<file path="config.mk">
export PLATFORM = asap7
export DESIGN_NAME = itch_msg_decoder_flat
export DESIGN_NICKNAME = d
export VERILOG_FILES = /design/src/rtl/itch_msg_decoder_if.sv /design/src/rtl/itch_msg_decoder.sv /design/src/flat_wrapper.sv
export SDC_FILE = /design/constraint.sdc
export NUM_CORES = 1
export LEC_CHECK = 0
export BUFFER_PORTS_ARGS = -buffer_cell BUFx2_ASAP7_75t_R
export CAP_MARGIN = 20
export CORE_ASPECT_RATIO = 0.5
export CORE_MARGIN = 1
export CORE_UTILIZATION = 50
export CORNER = BC
export DETAILED_ROUTE_END_ITERATION = 10
export PLACE_DENSITY = 0.8
export SLEW_MARGIN = 10
export SYNTH_ARGS = -nofsm -noshare
export SYNTH_HDL_FRONTEND = slang
export SYNTH_SLANG_ARGS = --single-unit
</file>
<file path="constraint.sdc">
# times in ps, capacitances in fF
create_clock -name clkIn -period 420 [get_ports clkIn]
set_input_delay 126 -clock clkIn [delete_from_list [all_inputs] [get_ports clkIn]]
set_output_delay 126 -clock clkIn [all_outputs]
set_load 2 [all_outputs]
</file>
<file path="src/rtl/itch_msg_decoder_if.sv">
// Byte stream from the UDP/MoldUDP64 parser into the ITCH decoder, and the decoded
// message record out to the order-book stage.
interface itch_msg_decoder_if;
    logic        itchDataValidIn;
    logic [7:0]  itchDataIn;
    logic        packetLostIn;
    logic        msgValidOut;
    logic [1:0]  msgTypeOut;
    logic [15:0] locateOut;
    logic [47:0] timeStampOut;
    logic [63:0] refNumOut;
    logic        sideOut;
    logic [31:0] sharesOut;
    logic [63:0] stockOut;
    logic [31:0] priceOut;
    logic        errTypeOut;
    logic        errShortOut;
    logic        errLongOut;
    logic        gapOut;

    modport master (
        output itchDataValidIn, itchDataIn, packetLostIn,
        input  msgValidOut, msgTypeOut, locateOut, timeStampOut, refNumOut, sideOut,
               sharesOut, stockOut, priceOut, errTypeOut, errShortOut, errLongOut, gapOut
    );

    modport slave (
        input  itchDataValidIn, itchDataIn, packetLostIn,
        output msgValidOut, msgTypeOut, locateOut, timeStampOut, refNumOut, sideOut,
               sharesOut, stockOut, priceOut, errTypeOut, errShortOut, errLongOut, gapOut
    );
endinterface

</file>
<file path="src/rtl/itch_msg_decoder.sv">
// Decodes one ITCH A/D/E/X message per parser burst into a field-aligned record,
// flagging unsupported types, short bursts and over-length bursts.
module itch_msg_decoder (
    input  logic               clkIn,
    input  logic               rstBIn,
    itch_msg_decoder_if.slave  bus
);
    typedef enum logic [1:0] {IDLE, FIELDS, DISCARD} state_t;

    localparam logic [5:0] LEN_ADD = 6'd36;
    localparam logic [5:0] LEN_DEL = 6'd19;
    localparam logic [5:0] LEN_EXE = 6'd31;
    localparam logic [5:0] LEN_CAN = 6'd23;
    localparam logic [1:0] TYPE_ADD = 2'd0;
    localparam logic [1:0] TYPE_DEL = 2'd1;
    localparam logic [1:0] TYPE_EXE = 2'd2;
    localparam logic [1:0] TYPE_CAN = 2'd3;

    state_t      state, state_nxt;
    logic [5:0]  byte_cnt, exp_len, len_dec;
    logic [1:0]  type_sh, type_dec;
    logic        type_ok, long_armed, last_byte;
    logic        start_msg, load_record, err_type_nx, err_short_nx, err_long_nx;
    logic [15:0] locate_sh, locate_nx;
    logic [47:0] ts_sh, ts_nx;
    logic [63:0] ref_sh, ref_nx, stock_sh, stock_nx;
    logic        side_sh, side_nx;
    logic [31:0] shares_sh, shares_nx, price_sh, price_nx;

    wire       valid = bus.itchDataValidIn;
    wire [7:0] data  = bus.itchDataIn;

    always_comb begin
        type_ok  = 1'b1;
        type_dec = TYPE_ADD;
        len_dec  = LEN_ADD;
        case (data)
            8'h41:   begin type_dec = TYPE_ADD; len_dec = LEN_ADD; end
            8'h44:   begin type_dec = TYPE_DEL; len_dec = LEN_DEL; end
            8'h45:   begin type_dec = TYPE_EXE; len_dec = LEN_EXE; end
            8'h58:   begin type_dec = TYPE_CAN; len_dec = LEN_CAN; end
            default: type_ok = 1'b0;
        endcase
    end

    assign last_byte = (byte_cnt == exp_len - 6'd1);

    always_ff @(posedge clkIn or negedge rstBIn) begin
        if (!rstBIn) state <= IDLE;
        else         state <= state_nxt;
    end

    always_comb begin
        state_nxt = state;
        case (state)
            IDLE:    if (valid) state_nxt = type_ok ? FIELDS : DISCARD;
            FIELDS:  if (!valid) state_nxt = IDLE;
                     else if (last_byte) state_nxt = DISCARD;
            DISCARD: if (!valid) state_nxt = IDLE;
            default: state_nxt = IDLE;
        endcase
    end

    always_comb begin
        start_msg    = 1'b0;
        load_record  = 1'b0;
        err_type_nx  = 1'b0;
        err_short_nx = 1'b0;
        err_long_nx  = 1'b0;
        case (state)
            IDLE:    if (valid) begin
                         start_msg   = type_ok;
                         err_type_nx = !type_ok;
                     end
            FIELDS:  if (!valid) err_short_nx = 1'b1;
                     else if (last_byte) load_record = 1'b1;
            DISCARD: err_long_nx = valid && long_armed;
            default: ;
        endcase
    end

    // Multi-byte fields arrive big-endian, so each one is built by shifting bytes in from the right.
    always_comb begin
        locate_nx = locate_sh;
        ts_nx     = ts_sh;
        ref_nx    = ref_sh;
        side_nx   = side_sh;
        shares_nx = shares_sh;
        stock_nx  = stock_sh;
        price_nx  = price_sh;
        if (state == FIELDS && valid) begin
            if (byte_cnt inside {[6'd1:6'd2]})   locate_nx = {locate_sh[7:0], data};
            if (byte_cnt inside {[6'd5:6'd10]})  ts_nx     = {ts_sh[39:0], data};
            if (byte_cnt inside {[6'd11:6'd18]}) ref_nx    = {ref_sh[55:0], data};
            case (type_sh)
                TYPE_ADD: begin
                    if (byte_cnt == 6'd19)               side_nx   = (data == 8'h53);
                    if (byte_cnt inside {[6'd20:6'd23]}) shares_nx = {shares_sh[23:0], data};
                    if (byte_cnt inside {[6'd24:6'd31]}) stock_nx  = {stock_sh[55:0], data};
                    if (byte_cnt inside {[6'd32:6'd35]}) price_nx  = {price_sh[23:0], data};
                end
                TYPE_EXE, TYPE_CAN:
                    if (byte_cnt inside {[6'd19:6'd22]}) shares_nx = {shares_sh[23:0], data};
                default: ;
            endcase
        end
    end

    // errLongOut fires only for bursts that already produced a record, never for a rejected type.
    always_ff @(posedge clkIn or negedge rstBIn) begin
        if (!rstBIn) begin
            byte_cnt   <= '0;
            exp_len    <= '0;
            type_sh    <= '0;
            long_armed <= 1'b0;
            locate_sh  <= '0;
            ts_sh      <= '0;
            ref_sh     <= '0;
            side_sh    <= 1'b0;
            shares_sh  <= '0;
            stock_sh   <= '0;
            price_sh   <= '0;
        end else begin
            if (load_record)                          long_armed <= 1'b1;
            else if (err_long_nx || state != DISCARD) long_armed <= 1'b0;
            if (start_msg) begin
                byte_cnt  <= 6'd1;
                exp_len   <= len_dec;
                type_sh   <= type_dec;
                locate_sh <= '0;
                ts_sh     <= '0;
                ref_sh    <= '0;
                side_sh   <= 1'b0;
                shares_sh <= '0;
                stock_sh  <= '0;
                price_sh  <= '0;
            end else begin
                if (state == FIELDS && valid && byte_cnt != LEN_ADD) byte_cnt <= byte_cnt + 6'd1;
                locate_sh <= locate_nx;
                ts_sh     <= ts_nx;
                ref_sh    <= ref_nx;
                side_sh   <= side_nx;
                shares_sh <= shares_nx;
                stock_sh  <= stock_nx;
                price_sh  <= price_nx;
            end
        end
    end

    // gapOut stays high through the msgValidOut cycle so the record carries the gap tag.
    always_ff @(posedge clkIn or negedge rstBIn) begin
        if (!rstBIn) begin
            bus.msgValidOut  <= 1'b0;
            bus.msgTypeOut   <= '0;
            bus.locateOut    <= '0;
            bus.timeStampOut <= '0;
            bus.refNumOut    <= '0;
            bus.sideOut      <= 1'b0;
            bus.sharesOut    <= '0;
            bus.stockOut     <= '0;
            bus.priceOut     <= '0;
            bus.errTypeOut   <= 1'b0;
            bus.errShortOut  <= 1'b0;
            bus.errLongOut   <= 1'b0;
            bus.gapOut       <= 1'b0;
        end else begin
            bus.msgValidOut <= load_record;
            bus.errTypeOut  <= err_type_nx;
            bus.errShortOut <= err_short_nx;
            bus.errLongOut  <= err_long_nx;
            bus.gapOut      <= bus.packetLostIn || (bus.gapOut && !bus.msgValidOut);
            if (load_record) begin
                bus.msgTypeOut   <= type_sh;
                bus.locateOut    <= locate_nx;
                bus.timeStampOut <= ts_nx;
                bus.refNumOut    <= ref_nx;
                bus.sideOut      <= side_nx;
                bus.sharesOut    <= shares_nx;
                bus.stockOut     <= stock_nx;
                bus.priceOut     <= price_nx;
            end
        end
    end
endmodule

</file>
<file path="src/flat_wrapper.sv">
// flat-port wrapper written by rule: the top's interface ports become plain ports
module itch_msg_decoder_flat 
  (clkIn, rstBIn, bus_itchDataValidIn, bus_itchDataIn, bus_packetLostIn, bus_msgValidOut, bus_msgTypeOut, bus_locateOut, bus_timeStampOut, bus_refNumOut, bus_sideOut, bus_sharesOut, bus_stockOut, bus_priceOut, bus_errTypeOut, bus_errShortOut, bus_errLongOut, bus_gapOut);
  itch_msg_decoder_if bus_i ();
  input  logic clkIn;
  input  logic rstBIn;
  input wire logic [$bits(bus_i.itchDataValidIn)-1:0] bus_itchDataValidIn;
  input wire logic [$bits(bus_i.itchDataIn)-1:0] bus_itchDataIn;
  input wire logic [$bits(bus_i.packetLostIn)-1:0] bus_packetLostIn;
  output wire logic [$bits(bus_i.msgValidOut)-1:0] bus_msgValidOut;
  output wire logic [$bits(bus_i.msgTypeOut)-1:0] bus_msgTypeOut;
  output wire logic [$bits(bus_i.locateOut)-1:0] bus_locateOut;
  output wire logic [$bits(bus_i.timeStampOut)-1:0] bus_timeStampOut;
  output wire logic [$bits(bus_i.refNumOut)-1:0] bus_refNumOut;
  output wire logic [$bits(bus_i.sideOut)-1:0] bus_sideOut;
  output wire logic [$bits(bus_i.sharesOut)-1:0] bus_sharesOut;
  output wire logic [$bits(bus_i.stockOut)-1:0] bus_stockOut;
  output wire logic [$bits(bus_i.priceOut)-1:0] bus_priceOut;
  output wire logic [$bits(bus_i.errTypeOut)-1:0] bus_errTypeOut;
  output wire logic [$bits(bus_i.errShortOut)-1:0] bus_errShortOut;
  output wire logic [$bits(bus_i.errLongOut)-1:0] bus_errLongOut;
  output wire logic [$bits(bus_i.gapOut)-1:0] bus_gapOut;
  assign bus_i.itchDataValidIn = bus_itchDataValidIn;
  assign bus_i.itchDataIn = bus_itchDataIn;
  assign bus_i.packetLostIn = bus_packetLostIn;
  assign bus_msgValidOut = bus_i.msgValidOut;
  assign bus_msgTypeOut = bus_i.msgTypeOut;
  assign bus_locateOut = bus_i.locateOut;
  assign bus_timeStampOut = bus_i.timeStampOut;
  assign bus_refNumOut = bus_i.refNumOut;
  assign bus_sideOut = bus_i.sideOut;
  assign bus_sharesOut = bus_i.sharesOut;
  assign bus_stockOut = bus_i.stockOut;
  assign bus_priceOut = bus_i.priceOut;
  assign bus_errTypeOut = bus_i.errTypeOut;
  assign bus_errShortOut = bus_i.errShortOut;
  assign bus_errLongOut = bus_i.errLongOut;
  assign bus_gapOut = bus_i.gapOut;
  itch_msg_decoder u_core (.clkIn(clkIn), .rstBIn(rstBIn), .bus(bus_i));
endmodule
</file>
-- Word level (Yosys, flattened, before mapping)
Cells that the tools add are included.
- register bits: 538
- input port bits: 12
- output and inout bits: 264
- logic and storage cells: 128
- $add $sub $neg: 2
- magnitude comparators: 14
- equal/unequal tests: 16
- multiplexer cells: 49
- reductions and logical operators: 22
- operator list (kind ; number):
    64-bit 2-to-1 mux ; 7
    32-bit 2-to-1 mux ; 8
    48-bit 2-to-1 mux ; 3
    32-bit case mux with 2 select lines ; 1
    16-bit 2-to-1 mux ; 3
    8-bit by 7-bit == test with 1-bit output (second input constant) ; 5
    6-bit by 5-bit <= comparator with 1-bit output (second input constant) ; 4
    6-bit by 5-bit greater-or-equal comparator with 1-bit output (second input constant) ; 3
    6-bit case mux with 3 select lines ; 1
    1-bit 2-to-1 mux ; 17
    6-bit 2-to-1 mux ; 2
    2-bit case mux with 3 select lines ; 2
    1-bit logical AND ; 11
    2-bit 2-to-1 mux ; 5
    6-bit by 1-bit adder with 6-bit output (second input constant) ; 1
    2-bit == test (second input constant) ; 3
    6-bit by 5-bit == test with 1-bit output (second input constant) ; 1
    6-bit == test ; 1
    6-bit by 1-bit greater-or-equal comparator with 1-bit output (second input constant) ; 1
    6-bit by 3-bit greater-or-equal comparator with 1-bit output (second input constant) ; 1
    6-bit by 4-bit greater-or-equal comparator with 1-bit output (second input constant) ; 1
    6-bit greater-or-equal comparator (second input constant) ; 1
    6-bit by 2-bit <= comparator with 1-bit output (second input constant) ; 1
    6-bit by 4-bit <= comparator with 1-bit output (second input constant) ; 1
    13 further kinds ; 19

-- Logic depth before layout (Yosys ltp)
Gate-level depths: netlist of run 1.
- word-level depth: 6
- mapped depth: 10

-- Worst setup path before layout of run 1
Ideal clock, no wire load.
- kind: input to register
- start: input port bus_itchDataIn[1]
- end: register u_core.ref_sh[10]
- setup time: 14.6 ps
- arrival time: 284.2 ps
- data required time: 405.4 ps
- slack: 121.1 ps
- cell stages on the path: 8
- cell sequence: INVx1 -> AND3x1 -> OA211x2 -> BUFx2 -> NAND2x1 -> BUFx2 -> BUFx2 -> AND2x2
- word-level cells in the longest chain between the ends: 6
- elaborated cells on any way between the ends: 9
- RTL lines (item ; line ; source):
    from (decl) ; flat_wrapper.sv:8 ; input wire logic [$bits(bus_i.itchDataIn)-1:0] bus_itchDataIn;
    8-bit by 7-bit == test with 1-bit output ; itch_msg_decoder.sv:37 ; case (data)
    4-bit OR reduction (no source line) * ; n/a ;
    1-bit 2-to-1 mux * ; itch_msg_decoder.sv:37 ;
    1-bit 2-to-1 mux * ; itch_msg_decoder.sv:71 ; IDLE: if (valid) begin
    1-bit 2-to-1 mux * ; itch_msg_decoder.sv:70 ; case (state)
    64-bit 2-to-1 mux * ; itch_msg_decoder.sv:126 ; if (start_msg) begin
    to (signal assigned) ; itch_msg_decoder.sv:141 ; ref_sh <= ref_nx;
    to (decl) ; itch_msg_decoder.sv:26 ; logic [63:0] ref_sh, ref_nx, stock_sh, stock_nx;
Mark *: on every way between the ends. The rest lies on a longest branch, timed or not.
A chain may end at the register's enable or synchronous reset.

-- Worst setup path after layout of run 1
- start: register u_core.byte_cnt[3]
- end: register u_core.bus.stockOut[14] (netlist name)
- word-level cells in the longest chain between the ends: 5
- elaborated cells on any way between the ends: 10
- RTL lines (item ; line ; source):
    from (decl) ; itch_msg_decoder.sv:20 ; logic [5:0] byte_cnt, exp_len, len_dec;
    from (signal assigned) ; itch_msg_decoder.sv:138 ; if (state == FIELDS && valid && byte_cnt != LEN_ADD) byte_cnt <= byte_cnt + 6'd1;
    6-bit by 5-bit greater-or-equal comparator with 1-bit output / 6-bit by 5-bit <= comparator with 1-bit output (equally long branches) ; itch_msg_decoder.sv:99 ; if (byte_cnt inside {[6'd24:6'd31]}) stock_nx = {stock_sh[55:0], data};
    1-bit logical AND ; itch_msg_decoder.sv:99 ;
    64-bit 2-to-1 mux ; itch_msg_decoder.sv:99 ;
    64-bit 2-to-1 mux ; itch_msg_decoder.sv:95 ; case (type_sh)
    64-bit 2-to-1 mux ; itch_msg_decoder.sv:91 ; if (state == FIELDS && valid) begin
Parallel ways exist; a longest one is shown, timed or not.

==> results of run 1 <==
==> sequential cells by signal, summed over array words and instances, names as in the netlist, 48 cells and up <==
signal	cells
u_core.ref_sh	64
u_core.bus.refNumOut	64
u_core.ts_sh	48
u_core.bus.timeStampOut	48
u_core.stock_sh	64
u_core.bus.stockOut	64
==> layout make-up <==
cell class / instances / area (um^2)
clock inverters: 10 / 1.14
fillers: 3666 / 349
multi-input cells: 1405 / 172
repair buffers: 357 / 29.2
well taps: 186 / 5.42
clock buffers: 33 / 9.05
inverters: 311 / 13.7
tie cells: 536 / 23.4
flip-flops and latches: 536 / 203
==> layer usage <==
layer	wire (um)	vias to the layer above	track usage (%)	share of wire [%]
M7	0	-	0	0
M6	0	0	0	0
M5	310	0	2.07	3.5
M4	918	296	1.75	10
M3	4580	2102	23.5	52
M2	3010	15500	26.8	34
M1	-	9313	-	-
==> through the flow <==
stage	setup slack, ps	cell area, um^2	power (uW)	util (%)
finish	86.3	457	4120	56.7
global route	83.3	457	4210	56.7
CTS	115	457	4110	56.7
detailed placement	40.2	447	2860	55.4
global placement	45.4	447	2840	55.4
floorplan	121	431	2740	-
==> how the worst max path moves through the flow <==
| stage | end | slack [ps] | depth (start not counted) |
|---|---|---|---|
| after floorplan | u_core.ref_sh[10]$_DFF_PN0_ | 121 | 8 |
| after global placement | u_core.bus.priceOut[9]$_DFFE_PN0P_ | 45 | 8 |
| after detailed placement | u_core.bus.priceOut[9]$_DFFE_PN0P_ | 40 | 8 |
| after CTS | u_core.bus.timeStampOut[18]$_DFFE_PN0P_ | 115 | 6 |
| after global routing | u_core.bus.sharesOut[26]$_DFFE_PN0P_ | 83 | 6 |
| final | u_core.bus.stockOut[14]$_DFFE_PN0P_ | 86 | 6 |
==> cells in the mapped netlist, drive strengths merged, types with 10 or more instances <==
| cell type | count |
|---|---|
| INV | 311 |
| DFFASRHQN | 536 |
| NOR2 | 199 |
| AND5 | 17 |
| AND4 | 92 |
| NAND2 | 16 |
| AOI21 | 265 |
| OR3 | 10 |
| OA31 | 241 |
| AO21 | 230 |
| OA21 | 70 |
| AO31 | 33 |
| AND3 | 160 |
| AND2 | 42 |
| BUF | 245 |
==> critical path: stages, from the launching register on <==
cell	delay (ps)
DFFASRHQNx1_ASAP7_75t_R	78
XNOR2x2_ASAP7_75t_R	39
AOI21x1_ASAP7_75t_R	14
AO21x2_ASAP7_75t_R	41
BUFx6f_ASAP7_75t_R	31
OA31x2_ASAP7_75t_R	47
AO21x2_ASAP7_75t_R	13
==> placed cells by master (no fill, tap or decap), drive strengths merged, types with 33 or more instances in the layout <==
cell type and n:
AND2 42, AND3 160, AND4 92, AO21 230
AO31 33, AOI21 265, BUF 390, DFFASRHQN 536
INV 320, NOR2 199, OA21 70, OA31 241
TIEHI 536
==> report_power, final <==
part           internal [uW]  switching [uW]
combinational            237             665
sequential              1820             107
clock                    624             667
==> cells by family after synthesis <==
| logic type | synth area share (%) |
|---|---|
| flops | 49.8 |
| compound gates | 29.4 |
| buf+inv | 8.18 |
| simple gates | 12.3 |
| xor+xnor | 0.357 |
| other cells | 0.0107 |
==> load_flow_metrics.sql, run 1 <==
INSERT INTO impl_metrics (metric_group, metric, value, unit) VALUES
('floorplan', 'die_h', '22.2', 'um'),
('grt', 'overflow', '0', ''),
('drt', 'postRouteAntennaNets', '0', ''),
('sta', 'count_of_endpoints_failing_hold_in_the_final_timing_report', '0', ''),
('sta', 'max_slew_margin', '30.7', '%'),
('clocking', 'clock_latency', '75', 'ps'),
('sta', 'rsz0062_at_grt', 'false', ''),
('grt', 'grt.total_usage', '11.1', '%'),
('yosys', 'number_of_cells_produced_by_synthesis', '2498', ''),
('yosys', 'synth-seq-cells', '536', ''),
('yosys', 'ys.flop_type', 'DFFASRHQNx1_ASAP7_75t_R', ''),
('setup_path', 'ff2ff_path_depth', '6', ''),
('final_layout', 'proportion_of_layout_cells_with_a_drive_suffix_above_1', '25.4', '%'),
('sta', 'timing.final.max_slew_violations', '0', ''),
('clocking', 'cts_repair_resize_count', '0', ''),
('pwr', 'power_per_cell_area', '9010', 'nW/um^2'),
('placed_design', 'placed_cells', '3331', ''),
('placed_design', 'gp_routability_congestion', '0.580', ''),
('yosys', 'synth.top_cells.by_area', 'DFFASRHQNx1_ASAP7_75t_R 50%, OA31x2_ASAP7_75t_R 13%, AOI21x1_ASAP7_75t_R 7.6%', ''),
('drt', 'dr_total_vias', '27200', ''),
('sta', 'number_of_endpoints_failing_setup_at_the_final_stage', '0', ''),
('clocking', 'cts_root_buf', 'BUFx8_ASAP7_75t_R', ''),
('sta', 'fin_skew', '8.05', 'ps'),
('status', 'run_status', 'completed', ''),
('hold_path', 'min_path_cells', '1', ''),
('final_layout', 'flow.area_growth_from_synthesis', '12.0', '%'),
('grt', 'grt_pass1_wl', '13.6', 'mm'),
('sta', 'timing.final.crit_period', '334', 'ps'),
('clocking', 'num_cts_buffers', '24', ''),
('hold_path', 'hold_path_class', 'reg -> reg', ''),
('clocking', 'cts_hold_buffers', '0', ''),
('yosys', 'synth_seq_area_share', '49.8', '%'),
('hold_path', 'whs_endpoint', 'u_core.long_armed$_DFFE_PN0P_', ''),
('final_layout', 'nNetsFinal', '3183', ''),
('clocking', 'cts.sink_count', '536', ''),
('sta', 'timing.hold.ws', '38.8', 'ps'),
('sta', 'measured_slew_at_the_worst_slew_check_pin', '222', 'ps'),
('setup_path', 'r2r-end', 'u_core.bus.stockOut[14]$_DFFE_PN0P_', ''),
('clocking', 'cts_setup_buffers', '0', ''),
('yosys', 'yosys.cell_types.count', '35', ''),
('clocking', 'tritoncts', 'done', ''),
('floorplan', 'core.rowCount', '74', ''),
('setup_path', 'regToRegStartpoint', 'u_core.byte_cnt[3]$_DFFE_PN0P_', ''),
('yosys', 'synth_area_per_cell', '0.163', 'um^2'),
('final_layout', 'diodes', '0', ''),
('setup_path', 'timing.critical_path.from', 'u_core.byte_cnt[3]$_DFFE_PN0P_', ''),
('yosys', 'yosys.area.top_type', 'DFFASRHQNx1_ASAP7_75t_R', ''),
('grt', 'grt_max_degree', '79', ''),
('setup_path', 'crit_fanout', '50', ''),
('drt', 'drt_wl_total', '8.82', 'mm'),
('clocking', 'ctsLongestPathBuffers', '3', ''),
('sta', 'timing.final.crit_share', '79.5', '%'),
('drt', 'drc', '0', ''),
('setup_path', 'worstPathRequired', '476', 'ps'),
('yosys', 'netlist_area', '408', 'um^2'),
('drt', 'avgRoutedWirePerCell', '2.61', 'um'),
('yosys', 'ys_warn_count', '1', ''),
('drt', 'drt_pass1_iterations', '4', ''),
('floorplan', 'initial_core_util', '50.6', '%'),
('sta', 'clock.fmax', '3000', 'MHz'),
('drt', 'initial_detailed_routing_violation_count', '895', ''),
('hold_path', 'worstHoldStart', 'u_core.long_armed$_DFFE_PN0P_', ''),
('setup_path', 'critPathArrivalTime', '390', 'ps'),
('job', 'cap_viol_max_count', '0', ''),
('setup_path', 'crit_path_start_kind', 'register', ''),
('yosys', 'synth_largest_type_area_fraction', '49.8', '%'),
('clocking', 'worst_setup_hold_path_clk_slew', '19', 'ps'),
('floorplan', 'coreArea', '806', 'um^2'),
('placed_design', 'detailed_place_hpwl', '5.93', 'mm'),
('grt', 'grt_pass1_vias', '24200', ''),
('floorplan', 'die_area', '941', 'um^2');
Power figures use the tool's default switching activity.
==> run 2: changes to the inputs <==
--- a/config.mk
+++ b/config.mk
@@ -12,7 +12,7 @@
 export CORE_UTILIZATION = 50
 export CORNER = BC
 export DETAILED_ROUTE_END_ITERATION = 10
-export PLACE_DENSITY = 0.8
+export PLACE_DENSITY = 0.82
 export SLEW_MARGIN = 10
 export SYNTH_ARGS = -nofsm -noshare
 export SYNTH_HDL_FRONTEND = slang
==> constraint.sdc (replaced) <==
# times in ps, capacitances in fF
create_clock -name clkIn -period 275 [get_ports clkIn]
set_input_delay 82.5 -clock clkIn [delete_from_list [all_inputs] [get_ports clkIn]]
set_output_delay 82.5 -clock clkIn [all_outputs]
set_load 2 [all_outputs]
==> run 2 against run 1 <==
Against the previous run:
- the run now ends with setup timing unresolved
- total power up 55%
- register-to-register slack got worse by 100 ps
- fmax up 14%
- largest power group unchanged
==> load_flow_metrics.sql, run 2 (synthesized netlist as in run 1, its figures left out) <==
INSERT INTO impl_metrics (metric_group, metric, value, unit) VALUES
('drt', 'route.m4.wl', '938', 'um'),
('clocking', 'cts.sink_count', '536', ''),
('placed_design', 'detailed_place_hpwl', '6.38', 'mm'),
('sta', 'measured_slew_at_the_worst_slew_check_pin', '160', 'ps'),
('drt', 'initial_detailed_routing_violation_count', '794', ''),
('placed_design', 'dp_slack', '1.18', 'ps'),
('sta', 'fin_skew', '8.81', 'ps'),
('drt', 'm3_length', '4.72', 'mm'),
('clocking', 'num_cts_buffers', '25', ''),
('clocking', 'ctsLongestPathBuffers', '3', ''),
('drt', 'dr_total_vias', '27500', ''),
('sta', 'worst_case_setup_margin_in_the_final_layout', '-18.6', 'ps'),
('final_layout', 'nNetsFinal', '3258', ''),
('setup_path', 'worst-setup-path-type', 'reg -> reg', ''),
('placed_design', 'buffer_ports.inserted', '275', ''),
('floorplan', 'core.rowCount', '74', ''),
('final_layout', 'fillers', '3716', ''),
('sta', 'timing.hold.ws', '16.4', 'ps'),
('clocking', 'cts-htree-levels', '1', ''),
('final_layout', 'flow.area_growth_from_synthesis', '14.4', '%'),
('grt', 'grt_pass1_wl', '13.8', 'mm'),
('drt', 'drc', '0', ''),
('final_layout', 'diodes', '0', ''),
('drt', 'avgRoutedWirePerCell', '2.62', 'um'),
('drt', 'routed_via_density', '7.99', ''),
('grt', 'grt_pass1_vias', '24700', ''),
('pwr', 'lkg_pwr', '0.269', 'uW'),
('drt', 'postRouteAntennaNets', '0', ''),
('setup_path', 'crit_path_start_kind', 'register', ''),
('hold_path', 'hold_path_class', 'in -> reg', ''),
('job', 'cap_viol_max_count', '0', ''),
('grt', 'grt.total_usage', '11.3', '%'),
('pwr', 'worst_ir_drop_vdd', '5720', 'uV'),
('pwr', 'power_per_cell_area', '13700', 'nW/um^2'),
('drt', 'drt_wl_total', '9.04', 'mm'),
('drt', 'm2Wirelength', '3.07', 'mm'),
('sta', 'setup_total_negative_slack', '-312', 'ps'),
('status', 'run_status', 'finished, violations left', ''),
('setup_path', 'worstPathRequired', '344', 'ps'),
('final_layout', 'layoutNonFillerInstCount', '3448', ''),
('placed_design', 'gp_routability_congestion', '0.565', ''),
('setup_path', 'critical_path.top_delay_family', 'simple AND/OR/NAND/NOR gates', ''),
('sta', 'rsz0062_at_grt', 'false', ''),
('status', 'failed_checks', 'setup timing', ''),
('setup_path', 'worst_setup_path_end_kind', 'register', ''),
('clocking', 'cts_root_buf', 'BUFx8_ASAP7_75t_R', ''),
('setup_path', 'critical_path.n_buffers_inverters', '1', ''),
('sta', 'count_of_endpoints_failing_hold_in_the_final_timing_report', '0', ''),
('final_layout', 'final_core_util', '57.9', '%'),
('sta', 'timing.final.max_slew_violations', '0', ''),
('floorplan', 'ioPinCount', '276', ''),
('sta', 'number_of_endpoints_failing_setup_at_the_final_stage', '27', ''),
('sta', 'max_slew_margin', '50.1', '%'),
('drt', 'drt_pass1_iterations', '4', ''),
('floorplan', 'coreArea', '806', 'um^2'),
('clocking', 'cts_repair_resize_count', '0', ''),
('floorplan', 'initial_core_util', '50.6', '%'),
('final_layout', 'seqCellArea', '203', 'um^2'),
('grt', 'grt_max_degree', '89', ''),
('placed_design', 'placed_cells', '3401', ''),
('clocking', 'tritoncts', 'done', ''),
('final_layout', 'multiInputGateArea', '172', 'um^2'),
('sta', 'timing.final.crit_period', '294', 'ps'),
('setup_path', 'cp_cell_sequence', 'AND3x1 > NOR2x1 > OR3x4 > OR3x2 > BUFx24 > OA31x2', ''),
('floorplan', 'die_area', '941', 'um^2'),
('setup_path', 'critPathMaxStageDelay', '56', 'ps'),
('setup_path', 'critPathArrivalTime', '362', 'ps'),
('clocking', 'clock_latency', '74', 'ps'),
('floorplan', 'die_h', '22.2', 'um'),
('sta', 'timing.final.crit_share', '107', '%'),
('clocking', 'worst_setup_hold_path_clk_slew', '18', 'ps'),
('sta', 'clock.fmax', '3410', 'MHz'),
('final_layout', 'proportion_of_layout_cells_with_a_drive_suffix_above_1', '27.1', '%'),
('grt', 'overflow', '0', ''),
('setup_path', 'slowest_stage', 'DFFASRHQNx1_ASAP7_75t_R', ''),
('final_layout', 'most-common-layout-cells', '536 x DFFASRHQNx1_ASAP7_75t_R, 536 x TIEHIx1_ASAP7_75t_R, 310 x INVx1_ASAP7_75t_R', ''),
('floorplan', 'die_w', '42.4', 'um'),
('setup_path', 'crit_fanout', '51', '');
==> run 2: cell count changes in the layout (fill, tap and decap cells not counted), sizes merged <==
| cell | before | now |
|---|---|---|
| BUF | 390 | 465 |
| INV | 320 | 319 |
==> run 2: timing repair <==
item                       4_1_cts  5_1_grt
hold endpoints to repair         1        0
hold buffers                     1        0
setup endpoints to repair        0        6
setup buffers                    0        3
==> run 2: path summary, 6_finish.rpt <==
kind                                                       from                              endpoint  slack, ps  depth (start not counted)
min in group asynchronous                                rstBIn  u_core.bus.refNumOut[41]$_DFFE_PN0P_         16                          2
max in group asynchronous                                rstBIn        u_core.shares_sh[30]$_DFF_PN0_        127                          3
min                                            bus_packetLostIn           u_core.bus.gapOut$_DFF_PN0_         16                          2
max                               u_core.exp_len[3]$_DFFE_PN0P_  u_core.bus.sharesOut[26]$_DFFE_PN0P_        -19                          6
max reg2reg                       u_core.exp_len[3]$_DFFE_PN0P_  u_core.bus.sharesOut[26]$_DFFE_PN0P_        -19                          6
min reg2reg                u_core.bus.msgTypeOut[0]$_DFFE_PN0P_  u_core.bus.msgTypeOut[0]$_DFFE_PN0P_         39                          1
==> run 2: cell type report <==
| cell class | instances | share of cell area, % |
|---|---|---|
| Inverter | 311 | 2.93 |
| Tap cell | 186 | 1.16 |
| Clock inverter | 9 | 0.203 |
| Clock buffer | 34 | 1.99 |
| Multi-Input combinational cell | 1405 | 36.8 |
| Timing Repair Buffer | 431 | 8.33 |
| Sequential cell | 536 | 43.5 |
| Tie cell | 536 | 5.02 |
==> run 2: layer usage <==
metal | up-vias | part of all wire, % | global-route usage (%)
M1 | 9463 | - | -
M4 | 314 | 10 | 1.74
M6 | 0 | 0 | 0
M5 | 0 | 3.5 | 2.11
M2 | 15600 | 34 | 27.1
M7 | - | 0 | 0
M3 | 2165 | 52 | 24.2
==> run 2: power breakdown <==
part	switching, uW	total [uW]	internal [uW]	leakage, uW
combinational	1040	1460	423	0.192
sequential	152	2930	2770	0.0668
clock	1020	1990	974	0.00978
total	2210	6380	4170	0.269
==> run 2: worst reg2reg max path, stage by stage, from the launching register on <==
cell and delay [ps]:
DFFASRHQNx1_ASAP7_75t_R 56, AND3x1_ASAP7_75t_R 31, NOR2x1_ASAP7_75t_R 16, OR3x4_ASAP7_75t_R 37
OR3x2_ASAP7_75t_R 35, BUFx24_ASAP7_75t_R 27, OA31x2_ASAP7_75t_R 86
==> run 2: stage by stage <==
stage | instance area (um^2) | total power, uW
floorplan | 431 | 4180
global placement | 456 | 4410
detailed placement | 456 | 4430
CTS | 466 | 6370
global route | 467 | 6520
finish | 467 | 6380
==> run 3: changes to the inputs <==
--- a/config.mk
+++ b/config.mk
@@ -13,7 +13,8 @@
 export CORNER = BC
 export DETAILED_ROUTE_END_ITERATION = 10
 export PLACE_DENSITY = 0.82
-export SLEW_MARGIN = 10
+export SETUP_SLACK_MARGIN = 40.0
+export SLEW_MARGIN = 20
 export SYNTH_ARGS = -nofsm -noshare
 export SYNTH_HDL_FRONTEND = slang
 export SYNTH_SLANG_ARGS = --single-unit
==> run 3 against run 2 <==
Against the previous run:
- the run now ends clean
- setup slack better by 29 ps
- flip-flop and latch count stayed put
- total power is 3.5% higher
- clock power hardly changed
- final area is 6.6% higher
- hold slack worse by 9.5 ps
- combinational power is 15% higher
- first-iteration DRC count is 14% higher
- fmax is 11% higher
==> load_flow_metrics.sql, run 3 (synthesized netlist as in run 1, its figures left out) <==
INSERT INTO impl_metrics (metric_group, metric, value, unit) VALUES
('grt', 'grt.busiest_layer', 'M2', ''),
('final_layout', 'seqCellArea', '203', 'um^2'),
('floorplan', 'coreArea', '806', 'um^2'),
('clocking', 'worst_setup_hold_path_clk_slew', '17', 'ps'),
('floorplan', 'die_area', '941', 'um^2'),
('drt', 'routed_via_density', '7.94', ''),
('sta', 'max_slew_margin', '14.5', '%'),
('grt', 'overflow', '0', ''),
('final_layout', 'multiInputGateArea', '174', 'um^2'),
('floorplan', 'ioPinCount', '276', ''),
('final_layout', 'nNetsFinal', '3440', ''),
('sta', 'fin_skew', '10.1', 'ps'),
('setup_path', 'crit_fanout', '54', ''),
('sta', 'setup_total_negative_slack', '0', 'ps'),
('grt', 'grt_pass1_wl', '13.9', 'mm'),
('floorplan', 'core.rowCount', '74', ''),
('sta', 'timing.final.crit_share', '96.4', '%'),
('setup_path', 'worst_setup_path_end_kind', 'register', ''),
('sta', 'measured_slew_at_the_worst_slew_check_pin', '273', 'ps'),
('setup_path', 'worstPathRequired', '332', 'ps'),
('final_layout', 'layoutNonFillerInstCount', '3633', ''),
('clocking', 'clock_latency', '77', 'ps'),
('drt', 'dr_total_vias', '28900', ''),
('final_layout', 'diodes', '0', ''),
('final_layout', 'proportion_of_layout_cells_with_a_drive_suffix_above_1', '33.5', '%'),
('grt', 'grt.total_usage', '11.4', '%'),
('drt', 'drt_wl_total', '9.59', 'mm'),
('job', 'cap_viol_max_count', '0', ''),
('drt', 'initial_detailed_routing_violation_count', '905', ''),
('pwr', 'power_per_cell_area', '13300', 'nW/um^2'),
('final_layout', 'flow.area_growth_from_synthesis', '21.9', '%'),
('final_layout', 'most-common-layout-cells', '536 x DFFASRHQNx1_ASAP7_75t_R, 536 x TIEHIx1_ASAP7_75t_R, 333 x BUFx3_ASAP7_75t_R', ''),
('grt', 'grt_max_degree', '65', ''),
('sta', 'rsz0062_at_grt', 'true', ''),
('placed_design', 'gp_routability_congestion', '0.576', ''),
('placed_design', 'buffer_ports.inserted', '275', ''),
('sta', 'timing.final.crit_period', '265', 'ps'),
('pwr', 'worst_ir_drop_vdd', '8250', 'uV'),
('grt', 'gr-usage-m3', '24.8', '%'),
('drt', 'avgRoutedWirePerCell', '2.64', 'um'),
('sta', 'timing.final.max_slew_violations', '0', ''),
('setup_path', 'ff2ff_path_depth', '8', ''),
('final_layout', 'fillers', '3451', ''),
('sta', 'clock.fmax', '3770', 'MHz'),
('floorplan', 'die_h', '22.2', 'um'),
('clocking', 'cts.sink_count', '536', ''),
('setup_path', 'worst-setup-path-type', 'reg -> reg', ''),
('sta', 'count_of_endpoints_failing_hold_in_the_final_timing_report', '0', ''),
('setup_path', 'reg2reg_slack', '10', 'ps'),
('floorplan', 'initial_core_util', '50.6', '%'),
('floorplan', 'die_w', '42.4', 'um'),
('setup_path', 'r2r-end', 'u_core.bus.timeStampOut[36]$_DFFE_PN0P_', ''),
('clocking', 'ctsLongestPathBuffers', '3', ''),
('grt', 'globalRoutem2Util', '26.4', '%'),
('drt', 'postRouteAntennaNets', '0', ''),
('clocking', 'tritoncts', 'done', ''),
('hold_path', 'hold_path_class', 'in -> async', ''),
('sta', 'number_of_endpoints_failing_setup_at_the_final_stage', '0', ''),
('drt', 'drt_pass1_iterations', '4', ''),
('clocking', 'cts-htree-levels', '1', ''),
('pwr', 'lkg_pwr', '0.319', 'uW'),
('clocking', 'cts_hold_buffers', '0', ''),
('setup_path', 'crit_path_start_kind', 'register', ''),
('setup_path', 'critPathArrivalTime', '322', 'ps'),
('drt', 'drc', '0', ''),
('clocking', 'cts_root_buf', 'BUFx8_ASAP7_75t_R', ''),
('setup_path', 'regToRegStartpoint', 'u_core.exp_len[4]$_DFFE_PN0P_', ''),
('placed_design', 'placed_cells', '3409', ''),
('placed_design', 'detailed_place_hpwl', '6.40', 'mm'),
('clocking', 'num_cts_buffers', '25', ''),
('grt', 'm4_track_demand_over_resource', '1.90', '%'),
('grt', 'grt_pass1_vias', '25000', ''),
('status', 'run_status', 'completed', '');
-- run 3: changes by cell type in the layout (fill, tap and decap cells not counted), sizes merged --
cell | before | now
BUF | 465 | 646
INV | 319 | 321
AO21 | 230 | 231
NAND3 | 2 | 3
-- run 3: what timing repair did --
item	in CTS	in global routing
gates resized for setup	193	275
setup buffers	53	91
gates cloned	4	30
endpoints found under the setup margin	516	610
pin swaps	5	21
-- run 3: per-stage QoR --
stage | instance area [um^2] | setup slack, ps | power, uW | hold WS (ps) | util, %
finish | 497 | 10.0 | 6610 | 6.92 | 61.7
detailed placement | 456 | 8.18 | 4420 | 39.4 | 56.6
global route | 497 | 11.5 | 6740 | 3.19 | 61.7
CTS | 479 | 29.1 | 6470 | 5.38 | 59.4
global placement | 456 | 9.54 | 4400 | 38.4 | 56.6
floorplan | 434 | 29.9 | 4180 | 37.2 | -
-- run 3: critical path, cell delays in order, from the launching register on --
cell	delay [ps]
DFFASRHQNx1_ASAP7_75t_R	52
BUFx3_ASAP7_75t_R	20
XNOR2x2_ASAP7_75t_R	25
OA21x2_ASAP7_75t_R	17
AO21x2_ASAP7_75t_R	22
BUFx3_ASAP7_75t_R	17
BUFx12f_ASAP7_75t_R	15
OA31x2_ASAP7_75t_R	30
AOI21x1_ASAP7_75t_R	9
-- run 3: layer usage --
layer | vias up | routed length, um
M7 | - | 0
M6 | 0 | 1
M5 | 4 | 341
M4 | 346 | 1130
M3 | 2483 | 5030
M2 | 16200 | 3080
M1 | 9832 | -
-- run 3: worst max-delay path by stage --
stage | from | end | depth (start not counted)
3_5_place_dp | bus_itchDataValidIn | u_core.bus.stockOut[30]$_DFFE_PN0P_ | 8
2_1_floorplan | bus_itchDataValidIn | u_core.bus.msgTypeOut[1]$_DFFE_PN0P_ | 9
3_3_place_gp | bus_itchDataValidIn | u_core.bus.stockOut[21]$_DFFE_PN0P_ | 8
4_1_cts | u_core.exp_len[4]$_DFFE_PN0P_ | u_core.bus.refNumOut[48]$_DFFE_PN0P_ | 9
6_report | u_core.exp_len[4]$_DFFE_PN0P_ | u_core.bus.timeStampOut[36]$_DFFE_PN0P_ | 8
5_1_grt | u_core.exp_len[4]$_DFFE_PN0P_ | u_core.bus.timeStampOut[36]$_DFFE_PN0P_ | 8
-- run 3: layout make-up --
type / instances / area share (%)
tap: 186 / 1.09
tie: 536 / 4.71
clock inverter: 11 / 0.258
clock buffer: 35 / 1.84
inverter: 311 / 2.83
sequential: 536 / 40.9
multi-input combinational: 1407 / 34.9
timing repair buffer: 611 / 13.5
-- run 3: where the power goes --
group,total [uW],switching [uW],internal (uW)
Sequential,2920,145,2770
Clock,2010,1040,964
Combinational,1680,1100,587
